File: src/rtl/uart_tx_ctrl.sv
// UART transmit sequencer: start/ready handshake in, framed serial line out.
// A baud counter paces each bit; a 3-bit index counts data and stop bits.
module uart_tx_ctrl #(
  parameter int unsigned BAUD_DIV   = 5208,
  parameter int unsigned DATA_BITS  = 8,
  parameter int unsigned PARITY_EN  = 0,
  parameter int unsigned PARITY_ODD = 0,
  parameter int unsigned STOP_BITS  = 1
) (
  input  logic       clk,
  input  logic       reset,
  input  logic       tx_start,
  input  logic [7:0] tx_data,
  output logic       tx,
  output logic       tx_ready,
  output logic       tx_done
);

  localparam int unsigned CntW = (BAUD_DIV > 1) ? $clog2(BAUD_DIV) : 1;

  localparam logic [CntW-1:0] BaudLast = CntW'(BAUD_DIV - 1);
  localparam logic [2:0]      DataLast = 3'(DATA_BITS - 1);
  localparam logic [2:0]      StopLast = 3'(STOP_BITS - 1);
  localparam logic [7:0]      DataMask = 8'((16'd1 << DATA_BITS) - 16'd1);
  localparam logic            OddSense = (PARITY_ODD != 0);
  localparam logic            HasParity = (PARITY_EN != 0);

  localparam logic [2:0] StIdle   = 3'd0;
  localparam logic [2:0] StStart  = 3'd1;
  localparam logic [2:0] StData   = 3'd2;
  localparam logic [2:0] StParity = 3'd3;
  localparam logic [2:0] StStop   = 3'd4;

  logic [2:0]      state_q, state_d;
  logic [CntW-1:0] baud_q, baud_d;
  logic [2:0]      idx_q, idx_d;
  logic [7:0]      shift_q, shift_d;
  logic            parity_q, parity_d;
  logic            tx_q, tx_d;
  logic            done_q, done_d;
  logic            tick;

  assign tick = (baud_q == BaudLast);

  always_comb begin
    state_d  = state_q;
    baud_d   = baud_q;
    idx_d    = idx_q;
    shift_d  = shift_q;
    parity_d = parity_q;
    done_d   = 1'b0;

    if (state_q != StIdle) begin
      baud_d = tick ? '0 : baud_q + 1'b1;
    end

    case (state_q)
      StIdle: begin
        if (tx_start) begin
          shift_d  = tx_data & DataMask;
          // Parity is fixed at accept time so later tx_data changes cannot leak in.
          parity_d = (^(tx_data & DataMask)) ^ OddSense;
          baud_d   = '0;
          idx_d    = '0;
          state_d  = StStart;
        end
      end
      StStart: begin
        if (tick) begin
          idx_d   = '0;
          state_d = StData;
        end
      end
      StData: begin
        if (tick) begin
          shift_d = {1'b0, shift_q[7:1]};
          if (idx_q == DataLast) begin
            idx_d   = '0;
            state_d = HasParity ? StParity : StStop;
          end else begin
            idx_d = idx_q + 1'b1;
          end
        end
      end
      StParity: begin
        if (tick) begin
          idx_d   = '0;
          state_d = StStop;
        end
      end
      StStop: begin
        if (tick) begin
          if (idx_q == StopLast) begin
            idx_d   = '0;
            done_d  = 1'b1;
            state_d = StIdle;
          end else begin
            idx_d = idx_q + 1'b1;
          end
        end
      end
      default: begin
        state_d = StIdle;
        idx_d   = '0;
        baud_d  = '0;
      end
    endcase
  end

  // Line level is derived from the next state so tx can be a plain flop.
  always_comb begin
    tx_d = 1'b1;
    case (state_d)
      StStart:  tx_d = 1'b0;
      StData:   tx_d = shift_d[0];
      StParity: tx_d = parity_q;
      default:  tx_d = 1'b1;
    endcase
  end

  always_ff @(posedge clk) begin
    if (reset) begin
      state_q  <= StIdle;
      baud_q   <= '0;
      idx_q    <= '0;
      shift_q  <= '0;
      parity_q <= 1'b0;
      tx_q     <= 1'b1;
      done_q   <= 1'b0;
    end else begin
      state_q  <= state_d;
      baud_q   <= baud_d;
      idx_q    <= idx_d;
      shift_q  <= shift_d;
      parity_q <= parity_d;
      tx_q     <= tx_d;
      done_q   <= done_d;
    end
  end

  assign tx       = tx_q;
  assign tx_ready = (state_q == StIdle);
  assign tx_done  = done_q;

endmodule

File: config.mk
export PLATFORM = ihp-sg13g2
export DESIGN_NAME = uart_tx_ctrl
export DESIGN_NICKNAME = d
export VERILOG_FILES = /design/src/rtl/uart_tx_ctrl.sv
export SDC_FILE = /design/constraint.sdc
export NUM_CORES = 1
export LEC_CHECK = 0
export ABC_CLOCK_PERIOD_IN_PS = 1200
export BUFFER_PORTS_ARGS = -buffer_cell sg13g2_buf_1
export CAP_MARGIN = 10
export CORE_ASPECT_RATIO = 1.4
export CORE_MARGIN = 20
export CORE_UTILIZATION = 30
export CTS_BUF_LIST = sg13g2_buf_16
export CTS_CLUSTER_DIAMETER = 30
export DETAILED_ROUTE_END_ITERATION = 8
export PLACE_DENSITY = 0.5
export SYNTH_ARGS = -nofsm -noshare
export SYNTH_HDL_FRONTEND = slang
export SYNTH_SLANG_ARGS = --single-unit
File: constraint.sdc
create_clock -name clk -period 1.2 [get_ports clk]
set_input_delay 0.24 -clock clk [delete_from_list [all_inputs] [get_ports clk]]
set_output_delay 0.24 -clock clk [all_outputs]
set_load 0.02 [all_outputs]
==> results.txt, run 1 <==
----------------------------------------------------
[Layout]
  Number of fillers in the final layout ... ~670
  Post-route core utilization ... 44.2%
  Ant diodes ... 0
  Post-synthesis to final-layout area growth ... 41.3%
  Fraction of layout cells with a size suffix above 1 ... between 10% and 20%
  Number of nets at the end of the flow ... about 340

[Power]
  Power density cells ... about 690 nW/um^2
  Leakage power ... between 300 and 400 nW
  Overall power after layout ... between 3 and 4 mW
  Maximum vdd ir drop ... just over 0.006 V

[GRT]
  Via count of the first global-routing pass ... 1685
  Antenna violations before repair ... 0
  Global-route wire length before repair ... 10.2 mm
  Total congestion overflow after global routing ... 0
  Pin count of the biggest net entering global routing ... 9
  Global router's overall resource usage ... roughly 4.6%

[Logic synthesis]
  Sequential element share of the synthesized area ... about 46%
  Netlist area before placement ... between 3000 and 4000 sq um
  Post-synthesis area per instance ... approximately 15 sq um
  Number of synthesized register bits ... 30
  Distinct cell type count of the synthesized netlist ... 32
  Cell taking the most area after synthesis ... sg13g2_dfrbpq_1
  Synth top area cells ... sg13g2_dfrbpq_1 (46%), sg13g2_nor2_1 (6.6%), sg13g2_a21oi_1 (4.8%)
  Cell count after synthesis ... 207
  Warning count from the yosys run ... 1
  Fraction of synthesized cell area taken by the top area cell type ... 46.2%

[Clock network]
  Number of buffers inserted by hold repair at cts ... 0
  Cts bufs inserted ... 9
  Deepest level of the CTS H-tree ... 3
  CTS sink count ... 30
  Clock insertion delay at the later pin of the skew report ... around 160 ps
  Clock root buffer ... sg13g2_buf_16
  Maximum count of clock buffers along a single path ... 2
  TritonCTS clock tree ... done
  Worst-path clk slew ... approximately 20 ps

[STA]
  Count of final hold-check violations ... 0
  Final slew viol count ... 0
  Number of max-fanout violations in the final report ... 0
  Period minus WS final ... between 1000 and 1500 ps
  Setup repair after global routing missed its margin ... true
  Achievable clock frequency ... between 0.7 and 0.8 GHz
  Final setup vio count ... 18
  Relative slew slack ... roughly nine tenths
  Worst clock skew ... 7.98 ps
  Transition at the pin with the smallest max-transition slack ... slightly above 200 ps
  Fraction of the cycle the final worst path needs ... 105%
  Post-layout worst setup margin ... -63.2 ps

[Routing]
  Wire length per cell after detailed routing ... ~19 um
  Via count normalized by instance count ... 5.22
  Total via count in the routed design ... roughly 1700
  Total wirelength of the detailed-routed design ... between 6 and 7 mm
  Total iterations of the first detailed-routing run ... 4
  Routed Antenna Nets ... 0
  Iteration-0 DRC count of the detailed router ... between 80 and 90
  Total DRC errors in the routed layout ... 0

[Hold path]
  Class of the tightest hold or removal check ... in2reg

[Worst setup path]
  Crit path top cell by count ... sg13g2_buf_2
  Setup crit start kind ... flop
  Critical Path Slowest Stage Cell ... sg13g2_dfrbpq_1
  Crit-path max cell delay ... 180 ps
  Category of the most critical setup path ... reg2reg
  Data required, critical path ... roughly 1300 ps
  Worst Path Max Fanout ... 4
  Worst Setup End Kind ... flop
  Signal arrival time at the worst endpoint ... 1310 ps
  Ordered cell list for the critical path ... nand3_1, buf_2, nor4_1, buf_2, buf_1, nand4_1, xor2_1, nor2_2

[Placement]
  Detailed placer's ending HPWL ... 4.97 mm
  Weighted congestion reported at the end of routability-driven placement ... roughly 0.49
  Number of I/O port buffers ... 13
  Post-placement setup slack ... -124 ps

[Floorplanning]
  Die Y ... about 160 um
  Number of tap cells added at floorplan ... 0
  Total Die Area ... roughly 21000 sq um
  Effective utilization at floorplan ... 31.3%
  Ports placed on the boundary ... 14
  Std-Cell Rows ... 31
  Total core area ... a little over 10000 sq um
  Horizontal extent of the die ... between 100 and 150 um

[Run status]
  Result of the run ... complete, but fails checks
  Failing checks ... setup timing

[Job]
  Maximum capacitance violations ... 0

----------------------------------------------------
-- placed cells by master (no fill, tap or decap), drive strengths merged, types with 7 or more instances in the layout --
cell    count
xnor2      10
nand3      13
buf        93
tiehi      30
nand2b      8
inv        14
a21oi      17
nor3        7
nand2      22
a22oi      12
nor2       30
o21ai       9
dfrbpq     30
-- timing repair --
item                                    CTS  global route
pin swaps                                17            15
setup buffers                             7             5
endpoints found under the setup margin   21            26
gates resized for setup                   8            13
-- critical path: cells and delay by family (launching register included) --
family | cells | cell delay, ps
flip-flops | 1 | 180
XOR/XNOR | 1 | 130
buffers and inverters | 3 | 330
AND/OR/NAND/NOR | 4 | 510
-- per-layer routing --
layer | track usage [%] | vias to the layer above | wire, um
Metal1 | - | 969 | -
Metal5 | 0 | - | 0
Metal3 | 6.44 | 18 | 2390
Metal4 | 0 | 0 | 105
Metal2 | 12.5 | 735 | 3790
-- Yosys cell counts, drive strengths merged --
cell type,number
nor4,4
xor2,5
a21oi,17
dfrbpq,30
nor2,30
nand3b,1
xnor2,10
dlygate4sd2,1
nor2b,3
tiehi,1
o21ai,9
and2,4
inv,7
nand3,13
nand2,22
nand2b,8
a22oi,12
buf,5
mux2,1
a221oi,1
or4,2
a21o,5
nand4,5
nor3,7
and4,2
or2,2
-- per-stage QoR --
step | hold slack (ps) | TNS, ps | cell area, sq um | std cells
2_1_floorplan | 276 | -49.7 | 3390 | 236
3_3_place_gp | 290 | -844 | 3910 | 305
3_5_place_dp | 292 | -1160 | 3910 | 305
4_1_cts | 266 | -1440 | 4430 | 327
5_1_grt | 261 | -2880 | 4500 | 330
6_report | 272 | -702 | 4500 | 330
-- kinds of logic (layout without fill, tap and decap cells) --
family | after synthesis | after routing | synth area share [%]
buf+inv | 13 | 107 | 3.25
mux | 1 | 1 | 0.627
flops | 30 | 30 | 46.2
other cells | 1 | 30 | 0.228
xor+xnor | 15 | 15 | 6.84
simple gates | 103 | 103 | 28.9
compound gates | 44 | 44 | 14.0
-- power by group --
part	switching [mW]	internal (mW)
sequential	0.00933	1.39
clock	0.397	1.10
combinational	0.110	0.0852
-- final timing paths --
kind / start / to / slack, ps / cells past startpoint
max: baud_q[1]$_SDFF_PP0_ / baud_q[12]$_SDFF_PP0_ / -60 / 8
min: tx_data[7] / shift_q[7]$_SDFFE_PP0P_ / 270 / 3
max reg2reg: baud_q[1]$_SDFF_PP0_ / baud_q[12]$_SDFF_PP0_ / -60 / 8
min reg2reg: shift_q[2]$_SDFFE_PP0P_ / shift_q[2]$_SDFFE_PP0P_ / 290 / 2
-- sequential cells by signal, summed over array words and instances (netlist names) --
name,cells
parity_q,1
tx_done,1
idx_q,3
state_q,3
baud_q,13
tx,1
shift_q,8
-- final cells by class --
cell class | instances | area (sq um) | share of cell area, %
clock buffer | 9 | 408 | 9.08
multi-input combinational | 163 | 1650 | 36.7
tie | 30 | 218 | 4.84
sequential | 30 | 1470 | 32.8
timing repair buffer | 84 | 671 | 14.9
inverter | 7 | 38.1 | 0.847
clock inverter | 7 | 38.1 | 0.847
Note: power is estimated with default switching activity, not from simulation.
==> run 2: changes to the inputs <==
- CORE_UTILIZATION: 30 -> 54
- PLACE_DENSITY: 0.5 -> 0.8
==> results.txt, run 2 (same netlist as run 1, synthesis figures left out) <==
----------------------------------------------------
[GRT]
  Pin count of the biggest net entering global routing ... 9 (unchanged)
  Total congestion overflow after global routing ... 0 (unchanged)
  Antenna violations before repair ... 0 (unchanged)
  Via count of the first global-routing pass ... 1678 (was 1685)
  Global-route wire length before repair ... 9.95 mm (was 10.2 mm)
  Global router's overall resource usage ... 6.60% (was 4.56%)

[Worst setup path]
  Source of the worst register-to-register timing path ... baud_q[1]$_SDFF_PP0_ (unchanged)
  Critical Path Slowest Stage Cell ... sg13g2_or4_1 (was sg13g2_dfrbpq_1)
  Worst Setup End Kind ... flop (unchanged)
  Reg-to-Reg End ... tx$_SDFF_PP1_ (was baud_q[12]$_SDFF_PP0_)
  Category of the most critical setup path ... reg2reg (unchanged)
  Setup slack on the worst flop-to-flop path ... -70 ps (was -60 ps)
  Worst path buffer plus inverter count ... 3 (unchanged)
  Crit-path max cell delay ... 210 ps (was 180 ps)
  Total number of cells along the worst setup path ... 9 (was 8)
  Depth of the most critical reg-to-reg path ... 9 (was 8)
  Data required, critical path ... 1240 ps (was 1250 ps)
  Endpoint of the most critical setup path ... tx$_SDFF_PP1_ (was baud_q[12]$_SDFF_PP0_)
  Signal arrival time at the worst endpoint ... 1310 ps (about the same)
  Crit path from ... baud_q[1]$_SDFF_PP0_ (unchanged)
  Cell type group with the largest total delay on the critical path ... simple AND/OR/NAND/NOR gates (unchanged)
  Setup crit start kind ... flop (unchanged)
  Worst Path Max Fanout ... 2 (was 4)
  Ordered cell list for the critical path ... nand3_1, buf_2, or4_1, buf_2, buf_1, o21ai_1, a21o_1, o21ai_1, nand3_1 (was nand3_1, buf_2, nor4_1, buf_2, buf_1, nand4_1, xor2_1, nor2_2)

[Floorplanning]
  Horizontal extent of the die ... 105 um (was 127 um)
  Effective utilization at floorplan ... 56.9% (was 31.3%)
  Die Y ... 131 um (was 162 um)
  Number of tap cells added at floorplan ... 0 (unchanged)
  Std-Cell Rows ... 23 (was 31)
  Ports placed on the boundary ... 14 (unchanged)
  Total core area ... 5590 sq um (was 10200 sq um)
  Total Die Area ... 13700 sq um (was 20600 sq um)

[STA]
  Count of final hold-check violations ... 0 (unchanged)
  Post-layout worst setup margin ... -70.0 ps (was -63.2 ps)
  Final setup vio count ... 17 (was 18)
  Setup repair after global routing missed its margin ... true (unchanged)
  Fraction of the cycle the final worst path needs ... 106% (was 105%)
  Relative slew slack ... 91.0% (was 91.7%)
  Final slew viol count ... 0 (unchanged)
  Worst clock skew ... 1.91 ps (was 7.98 ps)
  Final sum of negative setup slack ... -884 ps (was -702 ps)
  Number of max-fanout violations in the final report ... 0 (unchanged)
  Transition at the pin with the smallest max-transition slack ... 225 ps (was 208 ps)
  Achievable clock frequency ... 0.787 GHz (was 0.792 GHz)
  Period minus WS final ... 1270 ps (was 1260 ps)

[Layout]
  Post-synthesis to final-layout area growth ... 39.9% (was 41.3%)
  Largest register FFs ... 13 (unchanged)
  Registers with the most flip-flops ... baud_q: 13 flops, shift_q: 8 flops (unchanged)
  Most common cell after layout, fill and taps aside ... sg13g2_buf_1 (unchanged)
  Ant diodes ... 0 (unchanged)
  Most frequent cells in the layout ... sg13g2_buf_1 (50), sg13g2_tiehi (30), sg13g2_dfrbpq_1 (26) (was sg13g2_buf_1 (66), sg13g2_tiehi (30), sg13g2_dfrbpq_1 (28))
  Number of nets at the end of the flow ... 324 (was 336)
  Register with the highest flop count ... baud_q (unchanged)
  Fraction of layout cells with a size suffix above 1 ... 20.4% (was 14.5%)

[Hold path]
  Class of the tightest hold or removal check ... in2reg (unchanged)

[Routing]
  Total via count in the routed design ... 1856 (was 1722)
  Total wirelength of the detailed-routed design ... 6.57 mm (was 6.28 mm)
  Total iterations of the first detailed-routing run ... 4 (unchanged)
  Via count normalized by instance count ... 5.93 (was 5.22)
  Wire length per cell after detailed routing ... 21.0 um (was 19.0 um)
  Total DRC errors in the routed layout ... 0 (unchanged)
  Iteration-0 DRC count of the detailed router ... 151 (was 85)
  Routed Antenna Nets ... 0 (unchanged)

[Clock network]
  Deepest level of the CTS H-tree ... 3 (unchanged)
  Cts bufs inserted ... 9 (unchanged)
  Maximum count of clock buffers along a single path ... 2 (unchanged)
  Clock insertion delay at the later pin of the skew report ... 160 ps (about the same)
  Clock root buffer ... sg13g2_buf_16 (unchanged)
  Number of buffers inserted by hold repair at cts ... 0 (unchanged)
  CTS sink count ... 30 (unchanged)
  TritonCTS clock tree ... done (unchanged)
  Worst-path clk slew ... 20 ps (about the same)

[Placement]
  Detailed placer's ending HPWL ... 4.48 mm (was 4.97 mm)
  Post-placement setup slack ... -117 ps (was -124 ps)
  Number of I/O port buffers ... 13 (unchanged)
  Weighted congestion reported at the end of routability-driven placement ... 0.487 (was 0.494)

[Power]
  Power density cells ... 686 nW/um^2 (was 688 nW/um^2)
  Overall power after layout ... 3.05 mW (was 3.10 mW)
  Maximum vdd ir drop ... 0.0263 V (was 0.00622 V)
  Leakage power ... 106 nW (was 371 nW)

[Run status]
  Result of the run ... complete, but fails checks (unchanged)
  Failing checks ... setup timing (unchanged)

[Job]
  Maximum capacitance violations ... 0 (unchanged)

----------------------------------------------------
[run 2: changes by cell type in the layout (fill, tap and decap cells not counted), sizes merged]
| cell | change |
|---|---|
| buf | -12 |
| inv | -5 |
[run 2: worst min path at each step]
stage | slack [ps] | endpoint | start | depth (start not counted)
6_report | 270 | shift_q[7]$_SDFFE_PP0P_ | tx_data[7] | 3
5_1_grt | 290 | shift_q[7]$_SDFFE_PP0P_ | tx_data[7] | 3
4_1_cts | 270 | shift_q[7]$_SDFFE_PP0P_ | tx_data[7] | 3
3_5_place_dp | 290 | tx$_SDFF_PP1_ | parity_q$_SDFFE_PP0P_ | 2
3_3_place_gp | 290 | shift_q[2]$_SDFFE_PP0P_ | shift_q[2]$_SDFFE_PP0P_ | 2
2_1_floorplan | 280 | shift_q[1]$_SDFFE_PP0P_ | shift_q[1]$_SDFFE_PP0P_ | 2
[run 2: worst register-to-register path, stage by stage (launching register included)]
cell,delay [ps]
sg13g2_dfrbpq_2,180
sg13g2_nand3_1,120
sg13g2_buf_2,120
sg13g2_or4_1,210
sg13g2_buf_2,100
sg13g2_buf_1,70
sg13g2_o21ai_1,80
sg13g2_a21o_1,140
sg13g2_o21ai_1,80
sg13g2_nand3_1,50
[run 2: area by class of cell]
type | count | area [sq um]
multi-input combinational | 163 | 1710
sequential | 30 | 1480
fill | 212 | 1140
timing repair buffer | 72 | 591
clock buffer | 9 | 408
tie | 30 | 218
inverter | 7 | 38.1
clock inverter | 2 | 10.9
[run 2: what timing repair did]
item,in CTS,in global routing
pin swaps,16,31
hold endpoints to repair,0,0
setup endpoints to repair,19,28
setup buffers,8,2
resized for setup,14,28
[run 2: power breakdown]
| group | switching (mW) | total, mW | internal [mW] |
|---|---|---|---|
| Combinational | 0.113 | 0.187 | 0.0739 |
| Sequential | 0.0105 | 1.40 | 1.39 |
| Clock | 0.374 | 1.46 | 1.09 |
| Total | 0.497 | 3.05 | 2.56 |
[run 2: layer usage]
metal | routed length, um | GRT usage [%] | share of wire (%) | vias to the layer above
Metal1 | - | - | - | 937
Metal5 | 0 | 0 | 0 | -
Metal4 | 502 | 0.175 | 7.6 | 0
Metal2 | 3680 | 19.3 | 56 | 831
Metal3 | 2380 | 8.30 | 36 | 88
[run 2: stage by stage]
stage	hold WS, ps	std cells	util [%]	cell area, sq um
detailed placement	295	292	67.8	3790
floorplan	276	236	-	3390
finish	272	313	79.6	4450
CTS	267	311	77.4	4330
global route	287	313	79.6	4450
global placement	290	292	67.8	3790
